`config.mk`:
```
export PLATFORM = ihp-sg13g2
export DESIGN_NAME = multi_receiver_aggregator
export DESIGN_NICKNAME = d
export VERILOG_FILES = /design/src/rtl/multi_receiver_aggregator_pkg.sv /design/src/rtl/multi_receiver_aggregator_rr_arbiter.sv /design/src/rtl/multi_receiver_aggregator.sv
export SDC_FILE = /design/constraint.sdc
export NUM_CORES = 2
export LEC_CHECK = 0
export CAP_MARGIN = 20
export CORE_ASPECT_RATIO = 1.25
export CORE_MARGIN = 20
export CORE_UTILIZATION = 25
export DETAILED_ROUTE_END_ITERATION = 7
export DONT_BUFFER_PORTS = 1
export PLACE_DENSITY = 0.38
export SETUP_SLACK_MARGIN = 0.4
export SLEW_MARGIN = 10
export SYNTH_ARGS = -nofsm -noshare
export SYNTH_HDL_FRONTEND = slang
export SYNTH_SLANG_ARGS = --single-unit
```
`constraint.sdc`:
```
create_clock -name clk_96MHz -period 2.28 [get_ports clk_96MHz]
set_input_delay 0.228 -clock clk_96MHz [delete_from_list [all_inputs] [get_ports clk_96MHz]]
set_output_delay 0.228 -clock clk_96MHz [all_outputs]
set_load 0.005 [all_outputs]
```
`src/rtl/multi_receiver_aggregator_pkg.sv`:
```
// multi_receiver_aggregator_pkg: default sizes, buffer entry layout {ch_id, data, ts} and channel-id width helper
package multi_receiver_aggregator_pkg;
   localparam int DEF_N_CH = 4;
   localparam int DEF_DATA_W = 17;
   localparam int DEF_TS_W = 24;
   function automatic int ch_width(input int n);
      return (n > 1) ? $clog2(n) : 1;
   endfunction
   localparam int CH_W = ch_width(DEF_N_CH);
   localparam int ENTRY_W = CH_W + DEF_DATA_W + DEF_TS_W;
   localparam int TS_LSB = 0;
   localparam int DATA_LSB = DEF_TS_W;
   localparam int CH_LSB = DEF_TS_W + DEF_DATA_W;
endpackage

```
`src/rtl/multi_receiver_aggregator_rr_arbiter.sv`:
```
// rr_arbiter: rotating-priority arbiter
//   clk, reset : clock and synchronous active-high reset
//   req        : request vector
//   advance    : a grant was consumed this cycle, move priority past the winner
//   grant, idx : one-hot grant and binary index of the winner
//   any        : at least one request present
module rr_arbiter
   import multi_receiver_aggregator_pkg::*;
#(
   parameter int N = 4,
   parameter int W = ch_width(N)
) (
   input logic clk,
   input logic reset,
   input logic [N-1:0] req,
   input logic advance,
   output logic [N-1:0] grant,
   output logic [W-1:0] idx,
   output logic any
);
   logic [W-1:0] ptr;
   assign any = |req;
   // first pass picks the lowest request (wrap-around case), second overrides with the lowest at/after ptr
   always_comb begin
      idx = '0;
      for (int k = N - 1; k >= 0; k--) if (req[k]) idx = W'(k);
      for (int k = N - 1; k >= 0; k--) if (req[k] && k >= int'(ptr)) idx = W'(k);
   end
   always_comb begin
      grant = '0;
      for (int k = 0; k < N; k++) grant[k] = any && idx == W'(k);
   end
   always_ff @(posedge clk) begin
      if (reset) ptr <= '0;
      else if (advance && any) ptr <= (idx == W'(N - 1)) ? '0 : idx + W'(1);
   end
endmodule

```
`src/rtl/multi_receiver_aggregator.sv`:
```
// multi_receiver_aggregator: merges per-channel decoded words into one tagged circular buffer
//   clk_96MHz, reset          : clock and synchronous active-high reset
//   decoded_data, ts_last_data: per-channel word and capture timestamp
//   data_availible            : per-channel word-valid level, held until acknowledged
//   reset_bmc_decoder         : one-cycle acknowledge per channel
//   block_wanted_number       : read index, 0 = oldest
//   block_wanted, data_ready  : registered {ch_id, data, ts} and its validity
//   pop                       : drop oldest entry
//   avl_blocks_nb             : entries stored
//   overflow                  : sticky, channel re-asserted while its holding slot was full
//   channel_alive, state_led  : watchdog status per channel and their OR
module multi_receiver_aggregator
   import multi_receiver_aggregator_pkg::*;
#(
   parameter int N_CH = DEF_N_CH,
   parameter int DATA_W = DEF_DATA_W,
   parameter int TS_W = DEF_TS_W,
   parameter int DEPTH = 32,
   parameter int TIMEOUT = 9600000,
   localparam int CW = ch_width(N_CH),
   localparam int AW = $clog2(DEPTH),
   localparam int EW = CW + DATA_W + TS_W
) (
   input logic clk_96MHz,
   input logic reset,
   input logic [N_CH*DATA_W-1:0] decoded_data,
   input logic [N_CH*TS_W-1:0] ts_last_data,
   input logic [N_CH-1:0] data_availible,
   output logic [N_CH-1:0] reset_bmc_decoder,
   input logic [AW-1:0] block_wanted_number,
   output logic [EW-1:0] block_wanted,
   output logic data_ready,
   input logic pop,
   output logic [AW:0] avl_blocks_nb,
   output logic [N_CH-1:0] overflow,
   output logic [N_CH-1:0] channel_alive,
   output logic state_led
);
   localparam int WDW = $clog2(TIMEOUT + 1);
   logic [N_CH-1:0] prev, pend, held, rise, cap, grant;
   logic [DATA_W-1:0] slot_d [N_CH];
   logic [TS_W-1:0] slot_t [N_CH];
   logic [WDW-1:0] wd [N_CH];
   logic [EW-1:0] mem [DEPTH];
   logic [AW-1:0] wr_ptr, rd_ptr;
   logic [CW-1:0] win;
   logic any, room, do_pop, do_wr, in_range;
   assign room = avl_blocks_nb < (AW+1)'(DEPTH);
   assign do_pop = pop && avl_blocks_nb != '0;
   assign do_wr = any && (room || do_pop);
   assign rise = data_availible & ~prev;
   // a word is only taken (and acked) when the buffer can accept it; otherwise it stays pending
   // at the decoder and its still-held level is re-sampled once room appears
   assign cap = data_availible & (rise | pend) & ~held & {N_CH{room || do_pop}};
   assign in_range = {1'b0, block_wanted_number} < avl_blocks_nb;
   assign state_led = |channel_alive;
   rr_arbiter #(.N(N_CH), .W(CW)) u_arb (
      .clk(clk_96MHz),
      .reset(reset),
      .req(held),
      .advance(do_wr),
      .grant(grant),
      .idx(win),
      .any(any)
   );
   always_ff @(posedge clk_96MHz) if (do_wr) mem[wr_ptr] <= {win, slot_d[win], slot_t[win]};
   always_ff @(posedge clk_96MHz) begin
      for (int i = 0; i < N_CH; i++) begin
         if (cap[i]) begin
            slot_d[i] <= decoded_data[i*DATA_W +: DATA_W];
            slot_t[i] <= ts_last_data[i*TS_W +: TS_W];
         end
      end
   end
   always_ff @(posedge clk_96MHz) begin
      if (reset) begin
         prev <= '0;
         pend <= '0;
         held <= '0;
         reset_bmc_decoder <= '0;
         overflow <= '0;
         channel_alive <= '0;
         wr_ptr <= '0;
         rd_ptr <= '0;
         avl_blocks_nb <= '0;
         block_wanted <= '0;
         data_ready <= 1'b0;
         for (int i = 0; i < N_CH; i++) wd[i] <= '0;
      end else begin
         prev <= data_availible;
         pend <= (pend | rise) & ~cap & data_availible;
         held <= (held & ~(grant & {N_CH{do_wr}})) | cap;
         reset_bmc_decoder <= cap;
         overflow <= overflow | (rise & held);
         wr_ptr <= wr_ptr + AW'(do_wr);
         rd_ptr <= rd_ptr + AW'(do_pop);
         avl_blocks_nb <= avl_blocks_nb + (AW+1)'(do_wr) - (AW+1)'(do_pop);
         data_ready <= in_range;
         block_wanted <= in_range ? mem[rd_ptr + block_wanted_number] : '0;
         for (int i = 0; i < N_CH; i++) begin
            if (cap[i]) begin
               wd[i] <= '0;
               channel_alive[i] <= 1'b1;
            end else begin
               if (wd[i] != WDW'(TIMEOUT)) wd[i] <= wd[i] + WDW'(1);
               if (wd[i] == WDW'(TIMEOUT - 1)) channel_alive[i] <= 1'b0;
            end
         end
      end
   end
endmodule

```
==> summary.md <==
| Metric | Value |
|---|---|
| Status | finished with violations |
| Failing checks | max-fanout violations |
| Crit Path Max Fanout | 8 |
| Minimum clock period | 2.093 ns |
| Worst-Skew Late Latency | 0.44 ns |
| DRC violations left | 0 |
| Via count | 45,189 |
| Crit-path max cell delay | approximately 0.36 ns |
| Crit. End Element | flip-flop |
| IO buf count | 0 |
| Final WL | 344.8 mm |
| Initial antenna violation count | 6 |
| Worst VDD drop | 15.35 mV |
| Rel. slew slack | 86.54% |
| Commonest non-fill, non-tap cell in the layout | tiehi |
| Metal2 GRT Util | 15.54% |
| CP dominant cell by count | buf_1 |
| Inserted Clock Buffers | 257 |
| F_max | between 400 and 500 MHz |
| PD cells | 524.1 nW/um^2 |
| Sw power | 0.01886 W |
| GR Util Metal3 | 11.70% |
| Total of max-cap violations | 0 |
| CP required | 2.60 ns |
| Sequential Area | 84,370 um^2 |
| Vias in the first global route | 50,676 |
| Leakage power | 26,150 nW |
| Die area | 643,300 um^2 |
| First-pass GRT wire length | 475.6 mm |
| Hold Fails Final Rpt | 0 |
| Max-fanout violation count | 1 |
| Die height | 891.7 um |
| Placed Instance Area | 158,400 um^2 |
| Tot GR Track Use | 6.735% |
| Reg2Reg Setup Slack | ~0.30 ns |
| Clock network power share | 28.5% |
| Flop pwr share | 49.0% |
| Antenna cells | 0 |
| Wire length on Metal3 | between 150 and 200 mm |
| Final net count | about 8,000 |
| Detailed Route Iter0 Violations | 1,410 |
| Switching portion of total power | 20.15% |
| Core box area | between 500,000 and 600,000 um^2 |
| Dpl ws | 0.08884 ns |
| Post-Syn Instances | 5,228 |
| Vias per cell | 5.830 |
| Setup_tns | 0 ns |
| WL per Instance | 44.49 um |
| Filler cell count in the final layout | 36,329 |
| Metal4 Track Usage GR | 0.02212% |
| Share of cells above drive strength 1 | 12.10% |
| Worst hold margin | 0.2338 ns |
| Seq/Total Area, Yosys | 58.14% |
| Cell variety after synth | 35 |
| Synthesized flop and latch total | 1,722 |
| First-pass DRT Iterations | 5 |
| Num ports | 239 |
| Class of the worst hold path | input port to flip-flop |
| Largest net degree at the start of global routing | 20 |
| Antenna-violating nets left | 0 |
| Clk slew on worst S/H paths | 0.02 ns |
| Clk buf depth | 4 |
| DR WL Metal4 | 1.297 mm |
| Skew final | 0.02186 ns |
| Chip width | 721.4 um |
| Worst-path cell chain | dlygate4sd3_1 > buf_2 > buf_2 > inv_1 > a22oi_1 > buf_1 > buf_1 > buf_1 > buf_1 > buf_1 > buf_1 > buf_1 > buf_1 > buf_1 > buf_1 > buf_1 > buf_1 > buf_1 > buf_1 > buf_2 > buf_1 > buf_1 > buf_1 > inv_2 |
| Worst Max-Slew Pin Slew | between 0.3 and 0.4 ns |
| Multi-input gate area | roughly 53,000 um^2 |
| Number of cells on the worst reg-to-reg path | 23 |
| RSZ-0062 raised after global routing | true |
| H-tree depth | 5 |
| Internal | approximately 0.075 W |
| WS Path Type | input port to flip-flop |
| TritonCTS clock tree | done |
| CP Buf/Inv Count | 23 |
| Final Cell Area | around 180,000 um^2 |
| Metal2 WL | 180.5 mm |
| Top delay family on crit path | buffers and inverters |
| CTS Root Cell | buf_16 |
| Tapcells | 0 |
| Final worst slack | ~0.19 ns |
| Startpoint type of the worst setup path | input port |
| Syn_area_per_cell | 27.75 um^2 |
| Top_reg_cell synth | dfrbpq_1 |
| Data arrival, critical path | 2.41 ns |
| Critical path depth in cells | 24 |
| Setup-failing EPs final | 0 |
| Slowest CP cell | dlygate4sd3_1 |
| Combinational share of power | 22.5% |
| Gpl congestion | a little over 0.5 |
| Total grt overflow | 0 |
| Busiest grt layer | Metal2 |
| Final Cycle Share | 91.79% |
| Netlist Area Pre-Place | around 150,000 um^2 |
| Area grow syn2layout | 23.06% |
| Site Rows | 224 |
| Fin. max-slew vios | 0 |
| Detailed placement HPWL | about 250 mm |
| Yosys warns | 1 |
| Initial Util | about 25% |
| Commonest non-fill, non-tap cells in the layout | tiehi (1,722), dfrbpq_1 (1,714), mux2_1 (1,657) |
| CTS sink cnt | 1,722 |
| Hold Path Depth | 2 |
## cell usage after synthesis (all sizes together), types with 30 or more instances
| master | instances | area (um^2) |
|---|---|---|
| a21oi | 64 | 580.6 |
| a221oi | 44 | 638.7 |
| a22oi | 47 | 509.9 |
| buf | 619 | 7715 |
| dfrbpq | 1722 | 84360 |
| inv | 49 | 266.7 |
| mux2 | 1661 | 30140 |
| mux4 | 385 | 14670 |
| nand2 | 98 | 718.5 |
| nand3 | 32 | 290.3 |
| nand4 | 30 | 326.6 |
| nor2 | 163 | 1212 |
| o21ai | 68 | 616.9 |
| xnor2 | 57 | 827.4 |
| xor2 | 57 | 827.4 |
## repair_timing
| item | in CTS | in global routing |
|---|---|---|
| cloned | 0 | 0 |
| endpoints found under the setup margin | 1183 | 1187 |
| setup buffers | 58 | 76 |
| pin swaps | 13 | 36 |
| hold buffers | 196 | 2 |
| gates resized for setup | 249 | 274 |
| hold endpoints to repair | 209 | 14 |
## sequential cells by signal, summed over array words and instances, names as in the netlist, 5 cells and up
signal	cells
block_wanted	43
rd_ptr	5
slot_t	96
slot_d	68
mem	1376
wr_ptr	5
wd	96
avl_blocks_nb	6
## through the flow
step,util (%),total power [W],std cells
final,30.96,0.09358,7751
after global placement,27.47,0.06511,7150
after global routing,30.96,0.09687,7751
after floorplan,-,0.06045,6949
after CTS,30.46,0.09316,7670
after detailed placement,27.47,0.06512,7150
## final cells by class
type | instances | share of cell area [%]
tie | 1722 | 7.000
inverter | 49 | 0.1535
timing repair buffer | 1155 | 9.207
clock buffer | 266 | 6.758
sequential | 1722 | 47.26
multi-input combinational | 2837 | 29.63
## logic make-up (layout without fill, tap and decap cells)
logic type | after synthesis | count (layout) | synth area share (%)
xor+xnor | 114 | 114 | 1.140
simple gates | 453 | 453 | 2.702
flops | 1722 | 1722 | 58.14
mux | 2046 | 2046 | 30.88
compound gates | 224 | 224 | 1.626
other cells | 1 | 1722 | 0.005002
buf+inv | 668 | 1470 | 5.501
## routing by layer
metal,part of all wire (%),vias up
Metal5,0,-
Metal4,0.38,0
Metal3,47,191
Metal2,52,20888
Metal1,-,24110
## power by group through the flow
| stage | Combinational, W | Sequential (W) | Clock [W] |
|---|---|---|---|
| 2_1_floorplan | 0.0148 | 0.0457 | 0 |
| 3_3_place_gp | 0.0189 | 0.0462 | 0 |
| 3_5_place_dp | 0.0189 | 0.0463 | 0 |
| 4_1_cts | 0.0202 | 0.0459 | 0.0270 |
| 5_1_grt | 0.0226 | 0.0461 | 0.0282 |
| 6_report | 0.0211 | 0.0459 | 0.0266 |
## final timing paths
path	from	end
worst max-delay path	reset	data_ready
worst min-delay path	reset	reset_bmc_decoder[1]
worst max register to register	avl_blocks_nb[0]	data_ready
worst min register to register	mem[20][41]	mem[20][41]
Power figures use the tool's default switching activity.
